File: config.mk
export PLATFORM = asap7
export DESIGN_NAME = mc_control
export DESIGN_NICKNAME = d
export VERILOG_FILES = /design/src/rtl/mc_pkg.sv /design/src/rtl/mc_control_alu_op_dec.sv /design/src/rtl/mc_control.sv
export SDC_FILE = /design/constraint.sdc
export NUM_CORES = 1
export LEC_CHECK = 0
export BUFFER_PORTS_ARGS = -buffer_cell BUFx2_ASAP7_75t_R
export CORE_MARGIN = 0.75
export CORE_UTILIZATION = 30
export CORNER = BC
export CTS_CLUSTER_DIAMETER = 30
export DETAILED_ROUTE_END_ITERATION = 7
export PLACE_DENSITY = 0.52
export SLEW_MARGIN = 20
export SYNTH_ARGS = -nofsm -noshare
export SYNTH_HDL_FRONTEND = slang
export SYNTH_SLANG_ARGS = --single-unit
File: constraint.sdc
# times in ps, capacitances in fF
create_clock -name clk_i -period 190 [get_ports clk_i]
set_clock_uncertainty 5 [all_clocks]
set_input_delay 28.5 -clock clk_i [delete_from_list [all_inputs] [get_ports clk_i]]
set_output_delay 28.5 -clock clk_i [all_outputs]
set_load 5 [all_outputs]
File: src/rtl/mc_pkg.sv
// Shared types and encodings for the multi-cycle MIPS-subset control path.
// The TRAP state exists only when MC_CONTROL_ILLEGAL_TRAP_EN is defined.
package mc_pkg;

  typedef enum logic [3:0] {
    S_FETCH,
    S_DECODE,
    S_MEMADR,
    S_MEMRD,
    S_MEMWB,
    S_MEMWR,
    S_EXEC,
    S_ALUWB,
    S_ORIEX,
    S_ORIWB,
    S_BRANCH,
    S_JUMP
`ifdef MC_CONTROL_ILLEGAL_TRAP_EN
    , S_TRAP
`endif
  } state_t;

  localparam logic [5:0] OP_RTYPE = 6'b000000;
  localparam logic [5:0] OP_LW    = 6'b100011;
  localparam logic [5:0] OP_SW    = 6'b101011;
  localparam logic [5:0] OP_ORI   = 6'b001101;
  localparam logic [5:0] OP_BEQ   = 6'b000100;
  localparam logic [5:0] OP_J     = 6'b000010;

  localparam logic [5:0] FUNCT_ADDU = 6'b100001;
  localparam logic [5:0] FUNCT_SUBU = 6'b100011;
  localparam logic [5:0] FUNCT_OR   = 6'b100101;

  localparam logic [1:0] ALUOP_ADD = 2'b00;
  localparam logic [1:0] ALUOP_SUB = 2'b01;
  localparam logic [1:0] ALUOP_OR  = 2'b10;

  localparam logic [1:0] SRCB_REG  = 2'b00;
  localparam logic [1:0] SRCB_FOUR = 2'b01;
  localparam logic [1:0] SRCB_IMM  = 2'b10;
  localparam logic [1:0] SRCB_BOFF = 2'b11;

  localparam logic [1:0] PCSRC_ALU    = 2'b00;
  localparam logic [1:0] PCSRC_ALUOUT = 2'b01;
  localparam logic [1:0] PCSRC_JUMP   = 2'b10;

endpackage

File: src/rtl/mc_control_alu_op_dec.sv
// R-type funct decoder: funct -> {aluop, legal}; purely combinational, no flow control.
// Shared by the DECODE legality check and the EXEC aluop selection.
module alu_op_dec
  import mc_pkg::*;
(
  input  logic [5:0] funct,
  output logic [1:0] aluop,
  output logic       legal
);

  always_comb begin
    aluop = ALUOP_ADD;
    legal = 1'b1;
    case (funct)
      FUNCT_ADDU: aluop = ALUOP_ADD;
      FUNCT_SUBU: aluop = ALUOP_SUB;
      FUNCT_OR:   aluop = ALUOP_OR;
      default:    legal = 1'b0;
    endcase
  end

endmodule

File: src/rtl/mc_control.sv
// Multi-cycle control FSM (lw 5, sw/R/ori 4, beq/j 3 cycles); FETCH/MEMRD/MEMWR stall on mem_rdy_i.
// MC_CONTROL_ILLEGAL_TRAP_EN adds a sticky TRAP state and illegal_o; otherwise illegal ops act as NOPs.
module mc_control
  import mc_pkg::*;
(
  input  logic       clk_i,
  input  logic       rst_i,
  input  logic [5:0] op_i,
  input  logic [5:0] funct_i,
  input  logic       zero_i,
  input  logic       mem_rdy_i,
  output logic       pc_we_o,
  output logic       ir_we_o,
  output logic       mem_we_o,
  output logic       iord_o,
  output logic       rf_we_o,
  output logic       regdst_o,
  output logic       memtoreg_o,
  output logic       alusrca_o,
  output logic [1:0] alusrcb_o,
  output logic       extop_o,
  output logic [1:0] aluop_o,
  output logic [1:0] pcsrc_o
`ifdef MC_CONTROL_ILLEGAL_TRAP_EN
  ,
  output logic       illegal_o
`endif
);

`ifdef MC_CONTROL_ILLEGAL_TRAP_EN
  localparam state_t S_ILL = S_TRAP;
`else
  localparam state_t S_ILL = S_FETCH;
`endif

  state_t     state, state_nxt;
  logic [1:0] funct_aluop;
  logic       funct_legal;

  alu_op_dec u_alu_op_dec (
    .funct (funct_i),
    .aluop (funct_aluop),
    .legal (funct_legal)
  );

  always_ff @(posedge clk_i) begin
    if (rst_i) state <= S_FETCH;
    else       state <= state_nxt;
  end

  always_comb begin
    state_nxt = state;
    case (state)
      S_FETCH:  if (mem_rdy_i) state_nxt = S_DECODE;
      S_DECODE: begin
        case (op_i)
          OP_RTYPE:     state_nxt = funct_legal ? S_EXEC : S_ILL;
          OP_LW, OP_SW: state_nxt = S_MEMADR;
          OP_ORI:       state_nxt = S_ORIEX;
          OP_BEQ:       state_nxt = S_BRANCH;
          OP_J:         state_nxt = S_JUMP;
          default:      state_nxt = S_ILL;
        endcase
      end
      S_MEMADR: state_nxt = (op_i == OP_LW) ? S_MEMRD : S_MEMWR;
      S_MEMRD:  if (mem_rdy_i) state_nxt = S_MEMWB;
      S_MEMWB:  state_nxt = S_FETCH;
      S_MEMWR:  if (mem_rdy_i) state_nxt = S_FETCH;
      S_EXEC:   state_nxt = S_ALUWB;
      S_ALUWB:  state_nxt = S_FETCH;
      S_ORIEX:  state_nxt = S_ORIWB;
      S_ORIWB:  state_nxt = S_FETCH;
      S_BRANCH: state_nxt = S_FETCH;
      S_JUMP:   state_nxt = S_FETCH;
`ifdef MC_CONTROL_ILLEGAL_TRAP_EN
      S_TRAP:   state_nxt = S_TRAP;
`endif
      default:  state_nxt = S_FETCH;
    endcase
  end

  always_comb begin
    pc_we_o    = 1'b0;
    ir_we_o    = 1'b0;
    mem_we_o   = 1'b0;
    iord_o     = 1'b0;
    rf_we_o    = 1'b0;
    regdst_o   = 1'b0;
    memtoreg_o = 1'b0;
    alusrca_o  = 1'b0;
    alusrcb_o  = SRCB_REG;
    extop_o    = 1'b0;
    aluop_o    = ALUOP_ADD;
    pcsrc_o    = PCSRC_ALU;
`ifdef MC_CONTROL_ILLEGAL_TRAP_EN
    illegal_o  = 1'b0;
`endif
    case (state)
      S_FETCH: begin
        alusrcb_o = SRCB_FOUR;
        ir_we_o   = mem_rdy_i;
        pc_we_o   = mem_rdy_i;
      end
      S_DECODE: begin
        alusrcb_o = SRCB_BOFF;
        extop_o   = 1'b1;
      end
      S_MEMADR: begin
        alusrca_o = 1'b1;
        alusrcb_o = SRCB_IMM;
        extop_o   = 1'b1;
      end
      S_MEMRD: iord_o = 1'b1;
      S_MEMWB: begin
        rf_we_o    = 1'b1;
        memtoreg_o = 1'b1;
      end
      S_MEMWR: begin
        iord_o   = 1'b1;
        mem_we_o = 1'b1;
      end
      S_EXEC: begin
        alusrca_o = 1'b1;
        aluop_o   = funct_aluop;
      end
      S_ALUWB: begin
        rf_we_o  = 1'b1;
        regdst_o = 1'b1;
      end
      S_ORIEX: begin
        alusrca_o = 1'b1;
        alusrcb_o = SRCB_IMM;
        aluop_o   = ALUOP_OR;
      end
      S_ORIWB: rf_we_o = 1'b1;
      S_BRANCH: begin
        alusrca_o = 1'b1;
        aluop_o   = ALUOP_SUB;
        pcsrc_o   = PCSRC_ALUOUT;
        pc_we_o   = zero_i;
      end
      S_JUMP: begin
        pcsrc_o = PCSRC_JUMP;
        pc_we_o = 1'b1;
      end
`ifdef MC_CONTROL_ILLEGAL_TRAP_EN
      S_TRAP: illegal_o = 1'b1;
`endif
      default: ;
    endcase
    // Reset masks everything so an abandoned instruction cannot leak a write.
    if (rst_i) begin
      pc_we_o    = 1'b0;
      ir_we_o    = 1'b0;
      mem_we_o   = 1'b0;
      iord_o     = 1'b0;
      rf_we_o    = 1'b0;
      regdst_o   = 1'b0;
      memtoreg_o = 1'b0;
      alusrca_o  = 1'b0;
      alusrcb_o  = SRCB_REG;
      extop_o    = 1'b0;
      aluop_o    = ALUOP_ADD;
      pcsrc_o    = PCSRC_ALU;
`ifdef MC_CONTROL_ILLEGAL_TRAP_EN
      illegal_o  = 1'b0;
`endif
    end
  end

endmodule

# Yosys cells after proc, flatten, opt, wreduce, memory -nomap -nowiden
# Cells that the tools add are included.
classes:
  eq_ne: 22
  n_mux: 33
  reduce_logical: 10
ops:
  columns: ["op", "n"]
  rows:
  - ["$eq A6 B6 Y1 const B", 5]
  - ["$pmux W4 S7", 1]
  - ["$pmux W4 S5", 1]
  - ["$mux W1", 18]
  - ["$eq A4 B3 Y1 const B", 4]
  - ["$eq A4 B4 Y1 const B", 4]
  - ["$mux W4", 3]
  - ["$pmux W2 S3", 2]
  - ["$eq A4 B2 Y1 const B", 2]
  - ["$pmux W2 S2", 2]
  - ["$reduce_or A2 Y1", 4]
  - ["$eq A6 B2 Y1 const B", 1]
  - ["$eq A6 B3 Y1 const B", 1]
  - ["$eq A6 B4 Y1 const B", 1]
  - ["$logic_not A6 Y1", 1]
  - ["$mux W2", 3]
  - ["$mux W3", 2]
  - ["$ne A2 B2 Y1 const B", 3]
  - ["$reduce_or A3 Y1", 2]
  - ["$eq A4 B1 Y1 const B", 1]
  - ["$logic_not A4 Y1", 1]
  - ["$reduce_or A4 Y1", 1]
  - ["$pmux W1 S3", 1]
  - ["$reduce_and A3 Y1", 1]
totals:
  reg_bits: 4
  out_inout_bits: 15

# Depth between registers and ports, before layout
# Gate-level depths: netlist of run 1.
depth:
  depth_word: 6
  depth_mapped: 5
  mapped_depth_nobuf: 4

# Hierarchy
# Synthesis of run 1 repeated with hierarchy kept, for this count alone.
unflattened:
  hier_cells: 96
  hier_area_um2: 9.681
modules_own_cells:
  columns: ["module", "instances", "cells_per_inst", "area_each_um2", "seq_area_each_um2"]
  rows:
  - ["mc_control", 1, 88, 9.098, 1.166]
  - ["alu_op_dec", 1, 8, 0.583, 0.000]

# Worst setup path after synthesis of run 1
# Ideal clock, no wire load.
synth_path:
  path_kind: "register to output"
  startpoint: "reg state[2]"
  endpoint: "out pc_we_o"
  arrival_time_ps: 148.3
  t_required_ps: 156.5
  path_slack_ps: 8.2
  stages_incl_launch_ff: 6
  n_path_buf: 1
  path_cell_list: "DFFHQNx1 BUFx3 NAND2x1 NOR2x1 AND3x1 AO21x1"
synth_between:
  elab_chain_cells: 3
  word_cells_on_any_way: 5
  classes_between: "eq/ne (2); mux (2); reduce/logical (1)"
synth_rtl:
  columns: ["element", "line", "rtl"]
  rows:
  - ["start: declaration", "mc_control.sv:36", "state_t state, state_nxt;"]
  - ["start signal: assignment", "mc_control.sv:48", "else state <= state_nxt;"]
  - ["$eq A4 B4 Y1 / $logic_not A4 Y1 (equally long branches)", "mc_control.sv:98", "case (state)"]
  - ["$pmux W1 S3 *", "mc_control.sv:98", null]
  - ["$mux W1 *", "mc_control.sv:152", "if (rst_i) begin"]
  - ["end: declaration", "mc_control.sv:12", "output logic pc_we_o,"]
# Every way passes the cells marked *; elsewhere a longest branch is shown, timed or not.

# Worst setup path after layout of run 1
layout_path:
  startpoint: "reg state[3]"
  endpoint: "out alusrca_o"
layout_between:
  elab_chain_cells: 4
  word_cells_on_any_way: 7
  classes_between: "eq/ne (4); mux (2); reduce/logical (1)"
layout_rtl:
  columns: ["element", "line", "rtl"]
  rows:
  - ["$eq A4 B4 Y1, or another cell as far along", "mc_control.sv:98", null]
  - ["$reduce_or A4 Y1 (no line) *", null, null]
  - ["$mux W1 *", "mc_control.sv:98", null]
  - ["$mux W1 *", "mc_control.sv:152", null]
  - ["end: declaration", "mc_control.sv:19", "output logic alusrca_o,"]
# Marks and branches as above.

==> results.yml, run 1 <==
grt:
  track_usage_pct: 6.526
  use_m2_pct: 13.41
  grt_pass1_wl_um: 433
  grt_use_m4_pct: 1.555
  grt_max_degree: 13
  busiest_layer: "M3"
  grtUsagem3_pct: 14.14
  grt-ovfl-total: 0
  grt_pass1_vias: 1021
critical_path:
  critPathRequiredTime_ps: 157
  r2r_start: "state[3]"
  end_kind: "output port"
  critPathLaunchType: "flop"
  reg2reg_depth: 6
  r2r_end: "state[2]"
  rrSetupSlack_ps: 2
  worstPathMaxFanout: 3
  cp.arrival_ps: 166
  path_class: "reg -> out"
yosys:
  ys_ff_latch: 4
  synth_area_leader_cell: "DFFHQNx1"
  synth-main-ff-cell: "DFFHQNx1"
  yosysMostFrequentCell: "INVx1"
  synth-seq-area-share_pct: 11.78
  syn-num-nets: 105
  syn_area_um2: 9.900
  async_reset_ff_share_pct: 0
  synth_cell_types: 26
  synth_area_leaders: "DFFHQNx1, OA31x2, AND4x1"
  ys_warn_count: 1
  avgSynthCellArea_um2: 0.1112
  yosys-top-cells-count: "INVx1, AND3x1, AND4x1, AND2x2, OA21x2"
  netlist.area_leader.share_pct: 11.78
  syn_inst: 89
sta:
  finalCriticalPeriod_ps: 199.7
  setup_viol: 6
  tightest_slew_ps: 41.37
  fmax_ghz: 5.008
  slew_viol_final: 0
  hold_violations: 0
  relSlewSlack_pct: 87.07
  finalCritPeriodShare_pct: 105.1
  worst_slack_ps: -9.683
  rsz0062_at_grt: "true"
  fin_hold_ws_ps: 31.79
cells_and_area:
  multi_input_area_um2: 7.990
  nFillCells: 166
  syn_to_final_growth_pct: 64.06
  fin_nets: 161
  diodes: 0
  largest_register_ffs: 4
  ff_latch_area_um2: 1.181
  top_regs: "state x4"
  drive_above_1_share_pct: 62.24
  top_register: "state"
route:
  ant_nets: 0
  vias_per_cell: 5.741
  dr.first_iter.drc_count: 10
  wl_per_cell_um: 1.438
  vias: 1062
  dr.pass1.iters: 2
  drc: 0
  finalWirelength_um: 266
outcome:
  failed_checks: "negative setup slack"
  status: "finished with violations"
clocking:
  cts.path.max_buffers: 2
  path_clk_slew_ps: 9
  insertion_delay_ps: 26
  cts_root_buf: "BUFx2"
  cts_tree: "built"
  cts_buffers: 3
  clock-sinks: 4
  cts_max_level: 1
placed_design:
  place.port_buffers: 30
  dp_slack_ps: 0.5415
  place_congestion: 0.4779
  dp_hpwl_um: 200.2
die:
  die-area_um2: 52.48
  dieWidth_um: 7.244
  rows: 21
  coreArea_um2: 32.46
  start_util_pct: 30.50
  pin_count: 31
  die_height_um: 7.244
power_and_ir_drop:
  seqPwrFrac_pct: 14.1
  peakVddDrop_uv: 10400
  comb_power_share_pct: 76.0
  p_sw_share_pct: 42.25
  p_int_uw: 206.4
  p_sw_uw: 151.0
  power_frac_clock_pct: 9.8
  leakage_nw: 11.87
  power_density_mw_per_mm2: 22000
hold_path:
  whs_endpoint: "state[0]"
  min_from: "op_i[1]"
  hold_class: "in -> reg"
  min_path_cells: 3
job:
  drv_cap: 0
[power by group through the flow]
stage          Combinational (mW)  Sequential (mW)  Clock, mW
6_report                    0.272           0.0505     0.0352
5_1_grt                     0.281           0.0513     0.0370
4_1_cts                     0.245           0.0506     0.0348
3_5_place_dp                0.210           0.0500          0
3_3_place_gp                0.211           0.0499          0
2_1_floorplan               0.162           0.0520          0
[worst max path at each step]
stage / from / endpoint / slack [ps] / cells past startpoint
finish: state[3] / alusrca_o / -10 / 6
global route: state[3] / alusrca_o / -14 / 6
CTS: state[2] / aluop_o[1] / -8 / 5
detailed placement: state[3] / pc_we_o / 0.5 / 5
global placement: state[3] / pc_we_o / 3 / 5
floorplan: state[2] / pc_we_o / 8 / 5
[timing repair]
item	CTS	global route
endpoints found under the setup margin	9	12
gates cloned	1	0
hold buffers	0	0
setup buffers	10	6
gates resized for setup	21	4
pin swaps	8	9
[logic make-up (layout without fill, tap and decap cells)]
family	count (synthesis)	in the layout	share of synthesized area [%]
XOR/XNOR	2	2	3.240
buffers and inverters	19	73	11.05
flip-flops	4	4	11.78
AO/OA/AOI/OAI	22	22	29.60
AND/OR/NAND/NOR	42	42	44.33
[placed cells by master, fill, tap and decap left out, drive strengths merged, types with 2 or more instances in the layout]
master / n
XOR2: 2
DFFHQN: 4
OA31: 5
AND5: 2
AO21: 4
NOR2: 5
AND2: 7
OR5: 3
INV: 15
OR4: 3
OA21: 6
AND3: 9
AND4: 8
AO32: 3
NAND2: 3
BUF: 58
[final cells by class]
cell class / count / share of cell area [%]
Sequential cell: 4 / 7.271
Inverter: 15 / 4.399
Clock buffer: 3 / 1.347
Timing Repair Buffer: 55 / 30.25
Tap cell: 42 / 7.540
Multi-Input combinational cell: 66 / 49.19
[critical path, cell delays in order (launching register included)]
cell and delay [ps]:
DFFHQNx2 50, BUFx6f 19, BUFx6f 12, AND2x4 13, AO21x1 15, AND3x1 13
BUFx3 16
[layer usage]
layer,vias up,wire [um]
M6,0,0
M7,-,0
M2,548,106
M4,12,20
M5,0,8
M3,64,131
M1,438,-
[stage by stage]
| stage | TNS [ps] | util, % | cells | instance area [um^2] | total power [mW] |
|---|---|---|---|---|---|
| after floorplan | 0 | - | 89 | 9.900 | 0.2138 |
| after global placement | 0 | 42.14 | 165 | 13.68 | 0.2608 |
| after detailed placement | 0 | 42.14 | 165 | 13.68 | 0.2596 |
| after CTS | -34.22 | 48.16 | 179 | 15.63 | 0.3307 |
| after global routing | -84.53 | 50.04 | 185 | 16.24 | 0.3689 |
| final | -46.53 | 50.04 | 185 | 16.24 | 0.3574 |
Note: power is estimated with default switching activity, not from simulation.
==> run 2: changes to the inputs <==
--- a/config.mk
+++ b/config.mk
@@ -6,12 +6,11 @@
 export NUM_CORES = 1
 export LEC_CHECK = 0
 export BUFFER_PORTS_ARGS = -buffer_cell BUFx2_ASAP7_75t_R
-export CORE_MARGIN = 0.75
 export CORE_UTILIZATION = 30
 export CORNER = BC
 export CTS_CLUSTER_DIAMETER = 30
 export DETAILED_ROUTE_END_ITERATION = 7
-export PLACE_DENSITY = 0.52
+export PLACE_DENSITY = 0.54
 export SLEW_MARGIN = 20
 export SYNTH_ARGS = -nofsm -noshare
 export SYNTH_HDL_FRONTEND = slang
==> constraint.sdc (replaced) <==
# times in ps, capacitances in fF
create_clock -name clk_i -period 170 [get_ports clk_i]
set_clock_uncertainty 5 [all_clocks]
set_input_delay 25.5 -clock clk_i [delete_from_list [all_inputs] [get_ports clk_i]]
set_output_delay 25.5 -clock clk_i [all_outputs]
set_load 5 [all_outputs]
==> run 2 against run 1 <==
First-iteration DRC count grew to 4.2 times the previous value. Power is 23% higher. Largest cell class unchanged. Critical path type unchanged. Global-route usage down 0.17 points. Die area grew 14%. Cell count increased by 3.2%. Final area rose by 7.3%. Critical path depth unchanged. The run still ends with negative setup slack unresolved. Worst hold slack worse by 1.6 ps. Sequential power grew 8.1%. Worst setup slack lost 18 ps. Clock-buffer cell count is the same. Wire length is 9.4% higher.
==> results.yml, run 2 (synthesis gave the netlist of run 1 again) <==
power_and_ir_drop:
  p_sw_uw: 176.1
  peakVddDrop_uv: 11250
  p_int_uw: 262.5
  leakage_nw: 13.61
  power.total_uw: 438.6
  power_density_mw_per_mm2: 25180
  power_frac_clock_pct: 8.6
  seqPwrFrac_pct: 12.4
  p_sw_share_pct: 40.15
  comb_power_share_pct: 79.0
cells_and_area:
  ff_latch_area_um2: 1.181
  nFillCells: 168
  diodes: 0
  layout.cells.non_filler: 191
  fin_nets: 169
  top_register: "state"
  drive_above_1_share_pct: 66.89
  multi_input_area_um2: 7.990
  final_common_cell: "BUFx3"
  largest_register_ffs: 4
  final_cell_mix: "BUFx3, BUFx2, BUFx6f, INVx1, AND4x1"
  syn_to_final_growth_pct: 75.99
  top_regs: "state x4"
critical_path:
  r2r_end: "state[1]"
  cpMostUsedCell: "BUFx6f"
  reg2reg_depth: 7
  cp.arrival_ps: 167
  worstPathMaxFanout: 5
  critPathLaunchType: "flop"
  rrSetupSlack_ps: -16
  r2r_start: "state[2]"
  path_buf_inv: 3
  path_cells: "BUFx6f, BUFx6f, AND4x1, OA21x2, AO21x2, BUFx6f"
  critPathMaxStageDelay_ps: 41
  critPathRequiredTime_ps: 140
  end_kind: "output port"
  cp_top_family: "buffers and inverters"
  path_class: "reg -> out"
  crit_path_top_delay_cell: "DFFHQNx1"
grt:
  grt_pass1_wl_um: 491
  grt_pass1_vias: 1111
  track_usage_pct: 6.353
  grt-ovfl-total: 0
  grt_max_degree: 11
clocking:
  clock-sinks: 4
  cts_tree: "built"
  postCtsHoldBufs: 0
  cts_max_level: 1
  insertion_delay_ps: 26
  cts_root_buf: "BUFx2"
  path_clk_slew_ps: 7
  cts_buffers: 3
  cts.path.max_buffers: 2
job:
  drv_cap: 0
route:
  finalWirelength_um: 291
  dr.pass1.iters: 4
  dr.first_iter.drc_count: 42
  vias_per_cell: 5.728
  ant_nets: 0
  wl_per_cell_um: 1.524
  m4_wirelength_um: 28
  wl_m2_um: 103
  drc: 0
  routed-wl-m3_um: 144
  vias: 1094
sta:
  fmax_ghz: 5.051
  worst_slack_ps: -27.99
  hold_violations: 0
  relSlewSlack_pct: 87.64
  rsz0062_at_grt: "true"
  finalCritPeriodShare_pct: 116.5
  tightest_slew_ps: 39.54
  finalCriticalPeriod_ps: 198.0
  slew_viol_final: 0
  setup_viol: 18
outcome:
  failed_checks: "negative setup slack"
  status: "finished with violations"
die:
  die-area_um2: 59.97
  start_util_pct: 32.33
  pin_count: 31
  dieWidth_um: 7.744
  coreArea_um2: 30.62
  die_height_um: 7.744
  rows: 20
placed_design:
  place.port_buffers: 30
  dp_hpwl_um: 223.5
  dp_cells: 172
  place_congestion: 0.4687
hold_path:
  min_path_cells: 3
  hold_class: "in -> reg"
  min_from: "op_i[1]"
  whs_endpoint: "state[0]"
## run 2: cell count changes in the layout (fill, tap and decap cells not counted), sizes merged
cell | previous run | this run
BUF | 58 | 66
## run 2: area by class of cell
class                      instances  share of cell area, %
tap                               40                  6.695
inverter                          15                  4.268
timing repair buffer              63                  35.15
multi-input combinational         66                  45.86
clock buffer                       3                  1.255
sequential                         4                  6.778
## run 2: how the worst max path moves through the flow
stage | from | endpoint | slack (ps) | cells past startpoint
floorplan | state[2] | aluop_o[0] | -2 | 5
global placement | state[2] | aluop_o[0] | -6 | 6
detailed placement | state[2] | aluop_o[0] | -5 | 6
CTS | state[2] | pc_we_o | -27 | 7
global route | state[2] | aluop_o[0] | -31 | 6
finish | state[2] | alusrcb_o[1] | -28 | 6
## run 2: what timing repair did
action / CTS / global route
gates resized for setup: 37 / 3
hold endpoints to repair: 0 / 0
endpoints found under the setup margin: 17 / 19
setup buffers: 13 / 2
cloned: 1 / 0
pin swaps: 12 / 5
## run 2: power groups by stage
stage | Combinational, mW | Clock [mW] | Sequential (mW)
after floorplan | 0.186 | 0 | 0.0591
after detailed placement | 0.269 | 0 | 0.0545
after global placement | 0.271 | 0 | 0.0544
final | 0.346 | 0.0377 | 0.0546
after global routing | 0.357 | 0.0392 | 0.0548
after CTS | 0.335 | 0.0377 | 0.0547
## run 2: worst reg2reg max path: stages (launching register included)
cell and delay, ps:
DFFHQNx1 41, BUFx6f 18, BUFx6f 14, BUFx3 12, AND2x4 14, AND5x2 25, AND5x2 27, OA31x2 20
## run 2: metrics by stage
stage / setup TNS, ps / hold slack [ps] / instance area (um^2) / util (%) / worst slack, ps
4_1_cts: -299.4 / 30.31 / 17.13 / 55.95 / -26.70
2_1_floorplan: -2.222 / 36.05 / 10.05 / - / -2.222
5_1_grt: -392.0 / 30.43 / 17.42 / 56.90 / -31.38
3_5_place_dp: -20.78 / 55.91 / 14.67 / 47.90 / -5.165
6_report: -327.4 / 30.23 / 17.42 / 56.90 / -27.99
3_3_place_gp: -19.81 / 55.68 / 14.67 / 47.90 / -5.901
## run 2: routing by layer
layer / global-route usage [%] / vias up / share of wire [%]
M4: 1.472 / 16 / 9.6
M3: 12.94 / 67 / 49
M7: 0 / - / 0
M5: 3.219 / 0 / 5.2
M6: 0 / 0 / 0
M2: 13.26 / 557 / 35
M1: - / 454 / -
==> run 3: changes to the inputs <==
--- a/config.mk
+++ b/config.mk
@@ -11,6 +11,7 @@
 export CTS_CLUSTER_DIAMETER = 30
 export DETAILED_ROUTE_END_ITERATION = 7
 export PLACE_DENSITY = 0.54
+export SETUP_SLACK_MARGIN = 10.0
 export SLEW_MARGIN = 20
 export SYNTH_ARGS = -nofsm -noshare
 export SYNTH_HDL_FRONTEND = slang
==> run 3 against run 2 <==
The run still ends with negative setup slack unresolved. Final area down 1.6%. Maximum frequency down 1.0%. Clock power up 24%. First-iteration DRC count down 52%. Sequential power up 4.9%. Critical path type unchanged. Critical endpoint is now aluop_o[0]. Largest cell class unchanged. Largest power group unchanged.
==> results.yml, run 3 (synthesis gave the netlist of run 1 again) <==
grt:
  busiest_layer: "M2"
  grt_use_m4_pct: 2.102
  grt_max_degree: 13
  track_usage_pct: 5.696
  grt-ovfl-total: 0
  grt_pass1_wl_um: 450
  grt_pass1_vias: 1033
  grtUsagem3_pct: 11.77
  use_m2_pct: 12.02
power_and_ir_drop:
  leakage_nw: 13.13
  power_density_mw_per_mm2: 25530
  p_sw_uw: 175.9
  peakVddDrop_uv: 11690
  p_int_uw: 261.8
  comb_power_share_pct: 76.2
  seqPwrFrac_pct: 13.1
  power_frac_clock_pct: 10.7
  p_sw_share_pct: 40.18
clocking:
  cts_buffers: 3
  cts_max_level: 1
  postCtsHoldBufs: 0
  cts.path.max_buffers: 2
  insertion_delay_ps: 26
  clock-sinks: 4
  cts_tree: "built"
  path_clk_slew_ps: 9
  cts_root_buf: "BUFx2"
cells_and_area:
  largest_register_ffs: 4
  fin_nets: 168
  syn_to_final_growth_pct: 73.19
  top_register: "state"
  drive_above_1_share_pct: 66.89
  layout.cells.non_filler: 191
  final_common_cell: "BUFx3"
  final_cell_mix: "BUFx3, BUFx2, BUFx6f, INVx1, AND4x1"
  top_regs: "state x4"
  ff_latch_area_um2: 1.181
  nFillCells: 165
  multi_input_area_um2: 7.888
  diodes: 0
sta:
  finalCriticalPeriod_ps: 200.1
  setup_viol: 19
  worst_slack_ps: -30.07
  hold_violations: 0
  relSlewSlack_pct: 87.70
  rsz0062_at_grt: "true"
  finalCritPeriodShare_pct: 117.7
  tns_ps: -368.9
  fmax_ghz: 4.998
  tightest_slew_ps: 39.34
  slew_viol_final: 0
critical_path:
  reg2reg_depth: 7
  cpMostUsedCell: "BUFx6f"
  r2r_start: "state[2]"
  critPathLaunchType: "flop"
  crit_path_top_delay_cell: "DFFHQNx1"
  cp.arrival_ps: 170
  path_class: "reg -> out"
  r2r_end: "state[0]"
  worstPathMaxFanout: 6
  critPathMaxStageDelay_ps: 40
  path_cells: "BUFx6f, INVx4, AND3x1, AND4x1, OA211x2, BUFx6f"
  cp_top_family: "simple AND/OR/NAND/NOR gates"
  critPathRequiredTime_ps: 140
  rrSetupSlack_ps: -24
  cp-startpoint: "state[2]"
  end_kind: "output port"
  path_buf_inv: 3
hold_path:
  min_from: "op_i[1]"
  whs_endpoint: "state[0]"
  hold_class: "in -> reg"
  min_path_cells: 3
placed_design:
  dp_hpwl_um: 222.2
  place.port_buffers: 30
  place_congestion: 0.4844
  dp_slack_ps: -5.721
  dp_cells: 172
job:
  drv_cap: 0
route:
  dr.first_iter.drc_count: 20
  finalWirelength_um: 281
  wl_per_cell_um: 1.471
  vias_per_cell: 5.738
  vias: 1096
  ant_nets: 0
  dr.pass1.iters: 2
  drc: 0
die:
  pin_count: 31
  dieWidth_um: 7.744
  start_util_pct: 32.33
  coreArea_um2: 30.62
  die_height_um: 7.744
  rows: 20
  die-area_um2: 59.97
outcome:
  failed_checks: "negative setup slack"
  status: "finished with violations"
==> run 3: changes by cell type in the layout (fill, tap and decap cells not counted) <==
cell    change
INVx2       -1
BUFx3       +2
INVx3       +1
AND3x4      -1
AO32x1      -1
AO32x2      +1
AND3x1      +1
BUFx6f      -3
BUFx2       +1
==> run 3: how the worst max path moves through the flow <==
| stage | slack (ps) | endpoint | cells past startpoint |
|---|---|---|---|
| 6_report | -30 | aluop_o[0] | 6 |
| 4_1_cts | -28 | aluop_o[0] | 6 |
| 2_1_floorplan | -2 | aluop_o[0] | 5 |
| 3_5_place_dp | -6 | alusrcb_o[1] | 5 |
| 5_1_grt | -34 | aluop_o[0] | 6 |
| 3_3_place_gp | -3 | aluop_o[0] | 6 |
==> run 3: through the flow <==
step	util [%]	cell area (um^2)	total power [mW]	hold WS [ps]
after floorplan	-	10.15	0.2481	36.05
after global placement	47.81	14.64	0.3199	56.59
after detailed placement	47.81	14.64	0.3196	56.62
after CTS	54.57	16.71	0.4183	31.46
after global routing	56.00	17.15	0.4493	31.77
final	56.00	17.15	0.4377	31.84
==> run 3: power by group through the flow <==
| stage | clock network, mW | logic, mW | registers [mW] |
|---|---|---|---|
| final | 0.0468 | 0.334 | 0.0573 |
| after global routing | 0.0495 | 0.342 | 0.0576 |
| after CTS | 0.0473 | 0.314 | 0.0572 |
| after detailed placement | 0 | 0.261 | 0.0591 |
| after global placement | 0 | 0.261 | 0.0588 |
| after floorplan | 0 | 0.188 | 0.0598 |
==> run 3: what timing repair did <==
item	CTS	global route
resized for setup	34	0
endpoints found under the setup margin	18	19
cloned	1	0
pin swaps	8	3
setup buffers	9	5
==> run 3: area by class of cell <==
| type | instances | share of cell area [%] |
|---|---|---|
| multi-input combinational | 66 | 46.00 |
| inverter | 15 | 4.422 |
| tap | 40 | 6.803 |
| timing repair buffer | 62 | 34.18 |
| sequential | 4 | 6.888 |
| clock buffer | 4 | 1.701 |
==> run 3: worst reg2reg max path, stage by stage, from the launching register on <==
cell and delay [ps]:
DFFHQNx1 41, BUFx6f 18, BUFx3 14, BUFx3 13, AND2x4 14, AND5x2 31, AND4x1 25, OA31x2 21
==> run 3: layer usage <==
layer | routed length, um | up-vias
M7 | 0 | -
M5 | 10 | 0
M1 | - | 453
M3 | 136 | 71
M2 | 103 | 557
M4 | 30 | 15
M6 | 0 | 0
